File: src/rtl/halton_point_collector.sv
// Requester for the Halton point generator: issues pop/reseed pulses, captures points
// into a FIFO and streams them out. Define HALTON_COLLECT_TIMEOUT_EN for the response timeout.
module halton_point_collector #(
   parameter int WIDTH      = 32,
   parameter int DEPTH      = 8,
   parameter int TMO_CYCLES = 255
) (
   input  logic             clk,
   input  logic             rst,
   input  logic             start,
   input  logic [15:0]      count,
   input  logic [31:0]      seed,
   input  logic             reseed_req,
   output logic             gen_pop_enable,
   output logic [31:0]      gen_seed,
   output logic             gen_reseed_enable,
   input  logic [WIDTH-1:0] gen_out_0,
   input  logic [WIDTH-1:0] gen_out_1,
   input  logic             gen_valid,
   output logic             m_valid,
   input  logic             m_ready,
   output logic [WIDTH-1:0] m_x,
   output logic [WIDTH-1:0] m_y,
   output logic             busy,
   output logic             done,
   output logic             tmo_err
);

   localparam int AW = $clog2(DEPTH);
   localparam int PW = AW + 1;

   if (DEPTH < 2 || (DEPTH & (DEPTH - 1)) != 0 || TMO_CYCLES < 1) begin : g_param_check
      $error("halton_point_collector: DEPTH must be a power of two >= 2, TMO_CYCLES >= 1");
   end

   typedef enum logic [2:0] {
      IDLE   = 3'd0,
      RESEED = 3'd1,
      ISSUE  = 3'd2,
      WAIT   = 3'd3,
      FINISH = 3'd4
   } state_t;

   state_t state;
   state_t next_state;

   logic [15:0]        remaining;
   logic               gen_valid_q;
   logic               gv_edge;
   logic               push;
   logic               pop;
   logic [PW-1:0]      wr_ptr;
   logic [PW-1:0]      rd_ptr;
   logic [PW-1:0]      wr_next;
   logic [PW-1:0]      rd_next;
   logic               full_next;
   logic               empty_next;
   logic [2*WIDTH-1:0] mem [DEPTH];
   logic [2*WIDTH-1:0] push_data;
   logic [2*WIDTH-1:0] head_next;
   logic               tmo_hit;
   logic               pop_d;
   logic               reseed_d;
   logic               done_d;
   logic               busy_d;

   assign gv_edge   = gen_valid & ~gen_valid_q;
   assign push      = (state == WAIT) & gv_edge;
   assign pop       = m_valid & m_ready;
   assign push_data = {gen_out_0, gen_out_1};
   assign wr_next   = wr_ptr + PW'(push);
   assign rd_next   = rd_ptr + PW'(pop);

   assign full_next  = (wr_next[AW] != rd_next[AW]) && (wr_next[AW-1:0] == rd_next[AW-1:0]);
   assign empty_next = (wr_next == rd_next);

   // A push into an empty-after-pop FIFO lands at the new head, so bypass the array read.
   always_comb begin
      head_next = mem[rd_next[AW-1:0]];
      if (push && (wr_ptr[AW-1:0] == rd_next[AW-1:0])) begin
         head_next = push_data;
      end
   end

`ifdef HALTON_COLLECT_TIMEOUT_EN
   localparam int TW = $clog2(TMO_CYCLES + 1);
   logic [TW-1:0] tmo_cnt;

   assign tmo_hit = (state == WAIT) && !gv_edge && (tmo_cnt == TW'(TMO_CYCLES - 1));

   always_ff @(posedge clk or posedge rst) begin
      if (rst) begin
         tmo_cnt <= '0;
         tmo_err <= 1'b0;
      end else begin
         if (state != WAIT) begin
            tmo_cnt <= '0;
         end else if (!gv_edge) begin
            tmo_cnt <= tmo_cnt + 1'b1;
         end
         if (state == IDLE && start) begin
            tmo_err <= 1'b0;
         end else if (tmo_hit) begin
            tmo_err <= 1'b1;
         end
      end
   end
`else
   assign tmo_hit = 1'b0;
   assign tmo_err = 1'b0;
`endif

   always_ff @(posedge clk or posedge rst) begin
      if (rst) begin
         state <= IDLE;
      end else begin
         state <= next_state;
      end
   end

   // ISSUE leaves only once its registered pop pulse has been presented.
   always_comb begin
      next_state = state;
      case (state)
         IDLE: begin
            if (start) begin
               if (count == 16'd0) begin
                  next_state = FINISH;
               end else if (reseed_req) begin
                  next_state = RESEED;
               end else begin
                  next_state = ISSUE;
               end
            end
         end
         RESEED: next_state = ISSUE;
         ISSUE: begin
            if (gen_pop_enable) begin
               next_state = WAIT;
            end
         end
         WAIT: begin
            if (tmo_hit) begin
               next_state = FINISH;
            end else if (push) begin
               next_state = (remaining == 16'd1) ? FINISH : ISSUE;
            end
         end
         FINISH:  next_state = IDLE;
         default: next_state = IDLE;
      endcase
   end

   always_comb begin
      pop_d    = (next_state == ISSUE) && !full_next;
      reseed_d = (next_state == RESEED);
      done_d   = (next_state == FINISH);
      busy_d   = (next_state != IDLE);
   end

   always_ff @(posedge clk or posedge rst) begin
      if (rst) begin
         gen_pop_enable    <= 1'b0;
         gen_reseed_enable <= 1'b0;
         done              <= 1'b0;
         busy              <= 1'b0;
         gen_seed          <= '0;
         remaining         <= '0;
         gen_valid_q       <= 1'b0;
         wr_ptr            <= '0;
         rd_ptr            <= '0;
         m_valid           <= 1'b0;
         m_x               <= '0;
         m_y               <= '0;
      end else begin
         gen_pop_enable    <= pop_d;
         gen_reseed_enable <= reseed_d;
         done              <= done_d;
         busy              <= busy_d;
         gen_valid_q       <= gen_valid;
         wr_ptr            <= wr_next;
         rd_ptr            <= rd_next;
         m_valid           <= !empty_next;
         m_x               <= head_next[2*WIDTH-1:WIDTH];
         m_y               <= head_next[WIDTH-1:0];
         if (state == IDLE && start) begin
            remaining <= count;
            gen_seed  <= seed;
         end else if (push) begin
            remaining <= remaining - 16'd1;
         end
      end
   end

   always_ff @(posedge clk) begin
      if (push) begin
         mem[wr_ptr[AW-1:0]] <= push_data;
      end
   end

endmodule
File: config.mk
export PLATFORM = asap7
export DESIGN_NAME = halton_point_collector
export DESIGN_NICKNAME = d
export VERILOG_FILES = /design/src/rtl/halton_point_collector.sv
export SDC_FILE = /design/constraint.sdc
export NUM_CORES = 1
export LEC_CHECK = 0
export BUFFER_PORTS_ARGS = -buffer_cell BUFx2_ASAP7_75t_R
export CORE_UTILIZATION = 40
export CORNER = BC
export CTS_CLUSTER_DIAMETER = 20
export DETAILED_ROUTE_END_ITERATION = 8
export GPL_ROUTABILITY_DRIVEN = 0
export SLEW_MARGIN = 20
export SYNTH_ARGS = -nofsm -noshare
export SYNTH_HDL_FRONTEND = slang
export SYNTH_SLANG_ARGS = --single-unit
File: constraint.sdc
# times in ps, capacitances in fF
create_clock -name clk -period 340 [get_ports clk]
set_clock_uncertainty 20 [all_clocks]
set_input_delay 34 -clock clk [delete_from_list [all_inputs] [get_ports clk]]
set_output_delay 34 -clock clk [all_outputs]
set_load 2 [all_outputs]
# Yosys cells after proc, flatten, opt, wreduce, memory -nomap -nowiden
# Memories as Yosys holds them, arrays and structs flattened. A register that Yosys moved wholly into a read port is not among the register bits.
# Index checks and enable logic that the tools add are counted.
# Widths: inputs -> output; s select.
dict set report totals {
  ramBits 512
  input_bits 118
  out_inout_bits 102
  reg_bits 65
  mem_count 1
  elab_cells 49
}
# name words width read_ports rd_clocked_by_memory_dff wr line_no
set mem_list {}
lappend mem_list {mem 8 64 1 1 1 58} ;# logic [2*WIDTH-1:0] mem [DEPTH];
dict set report classes {
  reduce_logical 9
  add_sub_neg 3
  mux 11
  eq_ne 10
  n_bitwise 4
}
# cell n
set op_table {}
lappend op_table {{$mux 16} 2}
lappend op_table {{$eq 16x1->1 const B} 1}
lappend op_table {{$logic_not 16->1} 1}
lappend op_table {{$sub 16x1->16 const B} 1}
lappend op_table {{$mux 3} 5}
lappend op_table {{$pmux 3 s4} 1}
lappend op_table {{$eq 3x2->1 const B} 3}
lappend op_table {{$add 4x1->4} 2}
lappend op_table {{$eq 3x1->1 const B} 2}
lappend op_table {{$eq 4x4->1} 1}
lappend op_table {{$and 1x1->1} 3}
lappend op_table {{$eq 3x3->1} 1}
lappend op_table {{$eq 3x3->1 const B} 1}
lappend op_table {{$logic_and 1x1->1} 3}
lappend op_table {{$logic_not 3->1} 1}
lappend op_table {{$reduce_bool 3->1} 1}
lappend op_table {{$logic_not 1->1} 2}
lappend op_table {{$mux 1} 2}
lappend op_table {{$mux 2} 1}
lappend op_table {{$reduce_bool 2->1} 1}
lappend op_table {{$ne 1x1->1} 1}
lappend op_table {{$not 1->1} 1}

# Depth between registers and ports, before layout
# Gate-level depths: netlist (run 1).
dict set report logic_depth {
  depth_word 8
  mapped_depth 11
  mapped_depth_nobuf 8
}

# Worst setup path after synthesis (run 1)
# No wires, ideal clock.
dict set report synth_timing {
  path_kind {register to register}
  start {register m_valid}
  end {register m_x[0] (read register of mem)}
  setup_time_ps 14.7
  path_stages_with_launch 12
  t_arrival_ps 237.4
  t_required_ps 305.3
  synth_period_minus_slack_ps 272.0
  path_slack_ps 68.0
  path_cell_list {DFFASRHQNx1 -> INVx2 -> AND3x1 -> BUFx3 -> XOR2x2 -> INVx2 -> XNOR2x1 -> AND4x1 -> BUFx3 -> BUFx3 -> AO21x1 -> OA21x2}
}
dict set report synth_between {
  elab_chain_cells 2
}
# item line_no
set synth_rtl {}
lappend synth_rtl {{start: declaration} 20} ;# output logic m_valid,
lappend synth_rtl {{start signal: assignment} 183} ;# m_valid <= !empty_next;
lappend synth_rtl {{$and 1x1->1} 69} ;# assign pop = m_valid & m_ready;
lappend synth_rtl {{$add 4x1->4} 72} ;# assign rd_next = rd_ptr + PW'(pop);
lappend synth_rtl {{end: declaration} 22} ;# output logic [WIDTH-1:0] m_x,
# Every way passes these cells.
# A chain may end at the register's enable or synchronous reset.

# Worst setup path after layout (run 1)
dict set report layout_timing {
  start {register m_valid}
  end {register m_x[9] (read register of mem)}
}
# Same word-level chain as after synthesis.

==> impl_metrics.py, run 1 <==
metrics = {
    "worst_setup_path": {
        "critPathLaunchType": "flop",
        "crit_start": "m_valid",
        "r2r_slack_ps": 23,
        "worst_setup_path_end_kind": "flop",
        "crit_end": "m_x[9]",
        "crit_fanout": 81,
        "r2r_start": "m_valid",
        "worst_r2r_endpoint": "m_x[9]",
        "required_ps": 384,
        "worst-setup-path-type": "reg2reg",
        "ff2ff_path_depth": 8,
        "worstPathArrival_ps": 362,
    },
    "sta": {
        "grt_setup_unrepaired": "no",
        "tns_ps": 0,
        "setup_viol_count_final": 0,
        "timing.hold.ws_ps": 2.327,
        "hold_viol": 0,
        "slew_headroom": 0.3583,
        "period_share": 0.9335,
        "fin_crit_ps": 317.4,
        "fmax_mhz": 3151,
        "drv_slew": 0,
        "tightest_slew_ps": 205.4,
    },
    "cells_and_area": {
        "areaGrowthSynthToFinish_pct": 16.14,
        "antenna_cells": 0,
        "nNetsFinal": 3840,
        "drive_gt1_frac": 0.3511,
    },
    "drt": {
        "num_vias": 29970,
        "top_layer": "M5",
        "antenna_left": 0,
        "dr_wl_m3_mm": 5.110,
        "drt-wirelength-per-cell_um": 2.494,
        "wl_m2_mm": 4.274,
        "first_iter_violations": 624,
        "route.detailed.drc": 0,
        "dr_wl_m4_um": 520,
        "first_pass_iters": 4,
        "vias_per_cell": 7.399,
        "routed_wl_mm": 10.11,
    },
    "pwr": {
        "totalPowerFinal_mw": 16.67,
        "power.density_nw_per_um2": 33240,
        "p_leak_nw": 277.3,
        "max-vdd-ir-drop_mv": 16.78,
    },
    "logic_synthesis": {
        "ys_seq_area_frac": 0.4581,
        "yosys.cell_count.top_type": "AO21x1",
        "postSynthCellCount": 3078,
        "ys_top_cells_by_count": "AO21x1 (587), NOR2x1 (519), DFFHQNx1 (512), OA21x2 (355), BUFx2 (296)",
        "ys_types": 33,
        "synth_area_um2": 431.8,
        "yosysTopAreaCell": "DFFHQNx1",
        "avgSynthCellArea_um2": 0.1403,
        "yosys.area.top_type_share": 0.3457,
        "ys_ff_latch": 640,
        "synth_area_leaders": "DFFHQNx1 (35%), AO21x1 (12%), DFFASRHQNx1 (11%)",
        "ys.flop_type": "DFFHQNx1",
        "ys.warnings.count": 1,
        "async_flop_share": 0.2000,
    },
    "die": {
        "rows": 121,
        "die_h_um": 34.86,
        "coreArea_um2": 1071,
        "ioPinCount": 220,
        "dieArea_um2": 1215,
        "initial_core_util": 0.4033,
        "die_x_um": 34.86,
    },
    "grt": {
        "gr-total-overflow": 0,
        "track_usage": 0.09762,
        "grt_max_degree": 128,
        "grt_pass1_wl_mm": 15.41,
        "grt_pass1_vias": 27830,
    },
    "placed_design": {
        "port_buffers": 218,
        "dpl.hpwl_mm": 5.638,
    },
    "job": {
        "drv_cap": 0,
    },
    "clock_network": {
        "numClockSinks": 640,
        "clockRootBuffer": "BUFx8",
        "clock_latency_ps": 73,
        "h-tree-depth": 2,
        "cts_setup_buffers": 0,
        "cts_made_buffers": 35,
        "clkSlewWorstSetupHoldPaths_ps": 15,
        "clock_path_buffers": 3,
        "cts_tree": "built",
    },
    "min_path": {
        "hold_path.class": "in2async",
    },
    "status": {
        "outcome": "finished, final reports clean",
    },
}
-- flip-flops by register name, indices dropped and copies added, names as in the netlist, 2 cells and up --
| name | count |
|---|---|
| rd_ptr | 4 |
| remaining | 16 |
| state | 2 |
| m_y | 32 |
| mem | 512 |
| gen_seed | 32 |
| wr_ptr | 4 |
| m_x | 32 |
-- power breakdown --
group	total [mW]	internal, mW	leakage (nW)	switching (mW)
combinational	7.92	4.33	172	3.59
sequential	6.55	5.49	90.5	1.06
clock	2.20	1.17	14.4	1.03
-- metrics by stage --
step,setup WS (ps),instances,cell area [um2],util
after floorplan,47.93,3205,437.4,-
after global placement,44.92,3469,448.6,0.4190
after detailed placement,45.21,3469,448.6,0.4190
after CTS,28.34,4049,501.1,0.4680
after global routing,18.37,4051,501.5,0.4683
final,22.60,4051,501.5,0.4683
-- cell type report --
type / instances / area [um2]
fill: 5419 / 569.3
multi-input combinational: 1986 / 204.6
sequential: 640 / 197.8
timing repair buffer: 813 / 64.59
clock buffer: 53 / 14.04
tap: 303 / 8.835
tie: 129 / 5.642
inverter: 117 / 5.220
clock inverter: 10 / 0.7582
-- cells in the final DEF, fill, tap and decap left out, types with 5 or more instances in the layout --
master,instances
OA21x2,355
BUFx6f,44
OR2x2,34
AND3x1,8
NOR2x1,519
BUFx3,28
AO21x1,587
INVx3,8
AND2x2,11
AND3x4,5
OA211x2,5
BUFx24,7
OR4x1,7
INVx1,113
AND5x1,6
BUFx16f,33
XNOR2x2,14
BUFx8,5
OR3x1,139
AOI211x1,257
DFFHQNx1,512
BUFx2,742
NAND2x1,11
AND4x2,5
DFFASRHQNx1,128
TIEHIx1,128
-- routing by layer --
| layer | track usage | vias to the layer above |
|---|---|---|
| M2 | 0.2367 | 16990 |
| M7 | 0 | - |
| M4 | 0.01384 | 209 |
| M3 | 0.2085 | 1116 |
| M6 | 0 | 0 |
| M5 | 0.01396 | 0 |
| M1 | - | 11660 |
-- what timing repair did --
| action | in CTS | in global routing |
|---|---|---|
| resized for setup | 0 | 0 |
| hold buffers | 517 | 1 |
| hold endpoints to repair | 716 | 1 |
-- how the worst min path moves through the flow --
stage,to,slack [ps],cells after the start
final,gen_seed[15],2,6
after global routing,remaining[15],0.04,6
after CTS,remaining[12],0.07,7
after detailed placement,gen_valid_q,18,1
after global placement,gen_valid_q,18,1
after floorplan,gen_valid_q,4,0
-- critical path, cell delays in order (launching register included) --
cell	delay (ps)
DFFASRHQNx1	49
OA21x2	30
NOR2x2	16
BUFx24	24
AOI211x1	39
OR3x1	27
AO21x1	15
OA21x2	12
BUFx2	13
-- kinds of logic (layout without fill, tap and decap cells) --
| kind of cell | after synthesis | in the layout | synth area share |
|---|---|---|---|
| other | 2 | 129 | 0.0002026 |
| AO/OA/AOI/OAI | 1216 | 1216 | 0.3119 |
| buffers and inverters | 450 | 993 | 0.06938 |
| flip-flops | 640 | 640 | 0.4581 |
| AND/OR/NAND/NOR | 752 | 752 | 0.1537 |
| XOR/XNOR | 18 | 18 | 0.006719 |
(Power assumes the default switching activity.)
==> inputs of run 2 (changes only) <==
==> constraint.sdc (replaced) <==
# times in ps, capacitances in fF
create_clock -name clk -period 280 [get_ports clk]
set_clock_uncertainty 20 [all_clocks]
set_input_delay 28 -clock clk [delete_from_list [all_inputs] [get_ports clk]]
set_output_delay 28 -clock clk [all_outputs]
set_load 2 [all_outputs]
==> impl_metrics.py, run 2 (synthesis gave the netlist of run 1 again) <==
metrics = {
    "cells_and_area": {
        "nNetsFinal": 4001,
        "largest_reg_flops": 512,
        "drive_gt1_frac": 0.3779,
        "mostFrequentLayoutCells": "BUFx2 (806), AO21x1 (587), NOR2x1 (519), DFFHQNx1 (512), OA21x2 (355)",
        "finalNonFillerCells": 4214,
        "areaGrowthSynthToFinish_pct": 19.82,
        "final_common_cell": "BUFx2",
        "antenna_cells": 0,
    },
    "worst_setup_path": {
        "worst_setup_path_end_kind": "flop",
        "crit_slowest_cell": "DFFASRHQNx1",
        "slowest_delay_ps": 50,
        "required_ps": 316,
        "r2r_start": "m_valid",
        "worst_r2r_endpoint": "m_x[7]",
        "path_buf_inv": 3,
        "ff2ff_path_depth": 9,
        "cp_num_cells": 9,
        "critPathTopFamily": "buffers and inverters",
        "worstPathArrival_ps": 321,
        "path_cells": "INVx2 -> AND3x4 -> XOR2x2 -> BUFx6f -> BUFx4f -> AOI211x1 -> OR3x1 -> AO21x1 -> OA21x2",
        "crit_fanout": 30,
        "worst-setup-path-type": "reg2reg",
        "r2r_slack_ps": -5,
        "critPathLaunchType": "flop",
    },
    "clock_network": {
        "cts_made_buffers": 36,
        "h-tree-depth": 2,
        "clkSlewWorstSetupHoldPaths_ps": 15,
        "numClockSinks": 640,
        "clockRootBuffer": "BUFx8",
        "cts_tree": "built",
        "clock_path_buffers": 3,
        "clock_latency_ps": 75,
    },
    "die": {
        "die_h_um": 34.86,
        "initial_core_util": 0.4033,
        "rows": 121,
        "coreArea_um2": 1071,
        "dieArea_um2": 1215,
        "die_x_um": 34.86,
        "ioPinCount": 220,
    },
    "drt": {
        "drt-wirelength-per-cell_um": 2.434,
        "first_iter_violations": 619,
        "num_vias": 30640,
        "routed_wl_mm": 10.26,
        "route.detailed.drc": 0,
        "antenna_left": 0,
        "vias_per_cell": 7.272,
        "first_pass_iters": 4,
    },
    "pwr": {
        "p_leak_nw": 292.0,
        "power.density_nw_per_um2": 39250,
        "max-vdd-ir-drop_mv": 16.95,
    },
    "placed_design": {
        "dpl.hpwl_mm": 6.222,
        "dp_cells": 3556,
        "port_buffers": 218,
    },
    "grt": {
        "grt_pass1_wl_mm": 15.69,
        "grt_max_degree": 65,
        "track_usage": 0.09958,
        "grt_pass1_vias": 28530,
        "gr-total-overflow": 0,
    },
    "sta": {
        "drv_slew": 0,
        "tns_ps": -20.81,
        "fmax_mhz": 3514,
        "fin_crit_ps": 284.6,
        "grt_setup_unrepaired": "yes",
        "slew_headroom": 0.6586,
        "tightest_slew_ps": 109.2,
        "setup_ws_ps": -4.555,
        "hold_viol": 0,
        "setup_viol_count_final": 6,
        "period_share": 1.016,
    },
    "status": {
        "outcome": "finished, violations left",
        "violations": "negative setup slack",
    },
    "job": {
        "drv_cap": 0,
    },
    "min_path": {
        "hold_path.class": "in2async",
    },
}
## run 2: cell types whose count changed in the layout (fill, tap and decap cells not counted), moves of 2 or more
cell / previous run / this run
INVx8: 0 / 2
BUFx3: 28 / 75
BUFx4f: 3 / 7
BUFx8: 5 / 9
INVx5: 1 / 4
BUFx5: 0 / 2
BUFx2: 742 / 806
BUFx6f: 44 / 86
BUFx12: 3 / 5
BUFx24: 7 / 4
INVx3: 8 / 3
BUFx12f: 0 / 2
## run 2: how the worst max path moves through the flow
stage	startpoint	to
6_report	m_valid	m_x[7]
5_1_grt	m_valid	m_x[26]
4_1_cts	m_valid	m_x[7]
3_5_place_dp	m_ready	m_x[6]
3_3_place_gp	m_ready	m_x[7]
2_1_floorplan	m_valid	m_y[10]
## run 2: stage by stage
step	cell area [um2]	total power [mW]	setup WS, ps	hold WS [ps]	utilization
finish	517.4	20.31	-4.555	5.365	0.4832
global route	517.4	21.01	-5.306	2.184	0.4832
CTS	516.3	20.32	3.385	0.07957	0.4821
detailed placement	458.7	17.35	4.379	12.08	0.4284
global placement	458.7	17.33	5.942	11.60	0.4284
floorplan	437.4	15.95	7.988	-1.972	-
## run 2: worst register-to-register path: cells and delay by family (launching register included)
kind,cells,stage delay (ps)
buffers and inverters,3,89
flip-flops,1,50
AO/OA/AOI/OAI,3,46
AND/OR/NAND/NOR,2,36
XOR/XNOR,1,25
## run 2: power by group
part	switching, mW	internal, mW
Combinational	4.41	5.28
Sequential	1.27	6.66
Clock	1.26	1.41
## run 2: per-layer routing
metal	track usage	up-vias	wire, um	part of all wire
M1	-	11990	-	-
M2	0.2420	17130	4301	0.42
M3	0.2103	1290	5078	0.50
M4	0.01350	238	626	0.061
M5	0.01742	0	251	0.024
M6	0	0	0	0
M7	0	-	0	0
## run 2: area by class of cell
class / count / area [um2]
inverter: 117 / 5.220
tie: 129 / 5.642
tap: 303 / 8.835
fill: 5292 / 553.4
sequential: 640 / 197.8
multi-input combinational: 1986 / 204.6
clock inverter: 9 / 0.8894
timing repair buffer: 973 / 80.29
clock buffer: 57 / 14.10
## run 2: what timing repair did
action                     4_1_cts  5_1_grt
setup endpoints to repair        0       36
setup buffers                    0        7
hold buffers                   584        0
gates resized for setup          0       10
hold endpoints to repair       760        0
==> inputs of run 3 (changes only) <==
--- a/config.mk
+++ b/config.mk
@@ -6,6 +6,7 @@
 export NUM_CORES = 1
 export LEC_CHECK = 0
 export BUFFER_PORTS_ARGS = -buffer_cell BUFx2_ASAP7_75t_R
+export CORE_ASPECT_RATIO = 1.75
 export CORE_UTILIZATION = 40
 export CORNER = BC
 export CTS_CLUSTER_DIAMETER = 20
@@ -15,3 +16,4 @@
 export SYNTH_ARGS = -nofsm -noshare
 export SYNTH_HDL_FRONTEND = slang
 export SYNTH_SLANG_ARGS = --single-unit
+export TNS_END_PERCENT = 10
==> impl_metrics.py, run 3 (synthesis gave the netlist of run 1 again) <==
metrics = {
    "status": {
        "outcome": "finished, violations left",
        "violations": "negative setup slack",
    },
    "worst_setup_path": {
        "worst-setup-path-type": "reg2reg",
        "critPathLaunchType": "flop",
        "path_cells": "BUFx3 -> OA21x2 -> BUFx6f -> OA21x2 -> AOI211x1 -> OR3x1 -> AO21x1 -> OA21x2",
        "worstPathArrival_ps": 322,
        "cpMostUsedCell": "OA21x2",
        "worst_setup_path_end_kind": "flop",
        "critPathTopFamily": "compound AO/OA/AOI/OAI gates",
        "ff2ff_path_depth": 8,
        "r2r_slack_ps": -9,
        "r2r_start": "m_valid",
        "path_buf_inv": 2,
        "slowest_delay_ps": 46,
        "worst_r2r_endpoint": "m_y[14]",
        "required_ps": 313,
        "crit_slowest_cell": "DFFASRHQNx1",
        "crit_fanout": 63,
    },
    "sta": {
        "setup_ws_ps": -9.132,
        "setup_viol_count_final": 17,
        "slew_headroom": 0.5030,
        "hold_viol": 0,
        "period_share": 1.033,
        "fmax_mhz": 3459,
        "tightest_slew_ps": 159.0,
        "timing.hold.ws_ps": 7.944,
        "drv_slew": 0,
        "fin_crit_ps": 289.1,
        "grt_setup_unrepaired": "yes",
    },
    "cells_and_area": {
        "multi_input_area_um2": 204.9,
        "final_common_cell": "BUFx2",
        "areaGrowthSynthToFinish_pct": 19.95,
        "n_fill_cell": 5139,
        "drive_gt1_frac": 0.3741,
        "antenna_cells": 0,
        "mostFrequentLayoutCells": "BUFx2 (795), AO21x1 (587), NOR2x1 (517), DFFHQNx1 (512), OA21x2 (355)",
        "seq_area_um2": 197.8,
        "nNetsFinal": 3973,
        "largest_reg_flops": 512,
    },
    "pwr": {
        "p_leak_nw": 291.9,
        "power.density_nw_per_um2": 39840,
        "max-vdd-ir-drop_mv": 13.52,
    },
    "die": {
        "coreArea_um2": 1071,
        "die_h_um": 45.47,
        "dieArea_um2": 1220,
        "ioPinCount": 220,
        "rows": 160,
        "die_x_um": 26.84,
        "initial_core_util": 0.4033,
    },
    "min_path": {
        "min_to": "m_x[20]",
        "holdCritStartpoint": "gen_out_0[20]",
        "min_path_cells": 6,
        "hold_path.class": "in2reg",
    },
    "clock_network": {
        "h-tree-depth": 1,
        "cts_tree": "built",
        "clockRootBuffer": "BUFx16f",
        "clock_latency_ps": 74,
        "clkSlewWorstSetupHoldPaths_ps": 18,
        "clock_path_buffers": 3,
        "numClockSinks": 640,
        "cts_made_buffers": 30,
    },
    "drt": {
        "num_vias": 30570,
        "first_iter_violations": 476,
        "first_pass_iters": 4,
        "vias_per_cell": 7.281,
        "drt-wirelength-per-cell_um": 2.499,
        "antenna_left": 0,
        "route.detailed.drc": 0,
        "routed_wl_mm": 10.50,
    },
    "grt": {
        "gr-total-overflow": 0,
        "grt_pass1_vias": 28710,
        "track_usage": 0.1009,
        "grt_max_degree": 82,
        "grt_pass1_wl_mm": 15.99,
    },
    "job": {
        "drv_cap": 0,
    },
    "placed_design": {
        "pre_cts_slack_ps": -2.618,
        "dpl.hpwl_mm": 6.274,
        "port_buffers": 218,
    },
}
==> run 3: where the power goes <==
part	leakage (nW)	total, mW	internal [mW]	switching, mW
Combinational	185	9.77	5.30	4.46
Sequential	90.5	7.92	6.66	1.26
Clock	16.9	2.95	1.71	1.24
==> run 3: timing repair <==
action                     in CTS  in global routing
hold endpoints to repair      688                  0
gates resized for setup         2                  8
hold buffers                  574                  0
setup endpoints to repair       1                 81
pin swaps                       1                 16
setup buffers                   1                 10
cloned                          0                  2
==> run 3: worst register-to-register path: cells and delay by family, from the launching register on <==
kind / cells / stage delay, ps
DFF: 1 / 46
buffers and inverters: 2 / 45
and+or+nand+nor: 1 / 16
AOI/OAI and AO/OA: 5 / 148
==> run 3: worst max-delay path by stage <==
stage | startpoint | to | slack (ps) | cells after the start
global placement | m_valid | gen_pop_enable | -0.9 | 10
CTS | rd_ptr[0] | gen_pop_enable | 1 | 10
floorplan | m_valid | m_y[10] | 8 | 11
detailed placement | m_valid | gen_pop_enable | -3 | 10
finish | m_valid | m_y[14] | -9 | 8
global route | m_valid | m_y[31] | -7 | 10
==> run 3: stage by stage <==
| step | TNS, ps | cell area, um2 | power (mW) | util | std cells |
|---|---|---|---|---|---|
| 6_report | -51.16 | 518.0 | 20.64 | 0.4838 | 4199 |
| 5_1_grt | -133.9 | 518.0 | 21.32 | 0.4838 | 4199 |
| 4_1_cts | 0 | 516.2 | 20.61 | 0.4821 | 4187 |
| 3_5_place_dp | -2.618 | 456.8 | 17.32 | 0.4266 | 3556 |
| 3_3_place_gp | -0.8917 | 456.8 | 17.29 | 0.4266 | 3556 |
| 2_1_floorplan | 0 | 437.4 | 15.95 | - | 3205 |
==> run 3: cell type report <==
| class | instances | share of cell area |
|---|---|---|
| multi-input cells | 1986 | 0.3956 |
| flip-flops and latches | 640 | 0.3819 |
| repair buffers | 951 | 0.1499 |
| clock buffers | 44 | 0.03037 |
| well taps | 320 | 0.01801 |
| tie cells | 129 | 0.01089 |
| inverters | 117 | 0.01013 |
| clock inverters | 12 | 0.003209 |
==> run 3: layer usage <==
metal | GRT usage | share of wire | wire length (um)
M4 | 0.01247 | 0.060 | 627
M5 | 0.01303 | 0.015 | 154
M3 | 0.2290 | 0.53 | 5551
M2 | 0.2303 | 0.40 | 4161
M6 | 0 | 0 | 0
M7 | 0 | 0 | 0
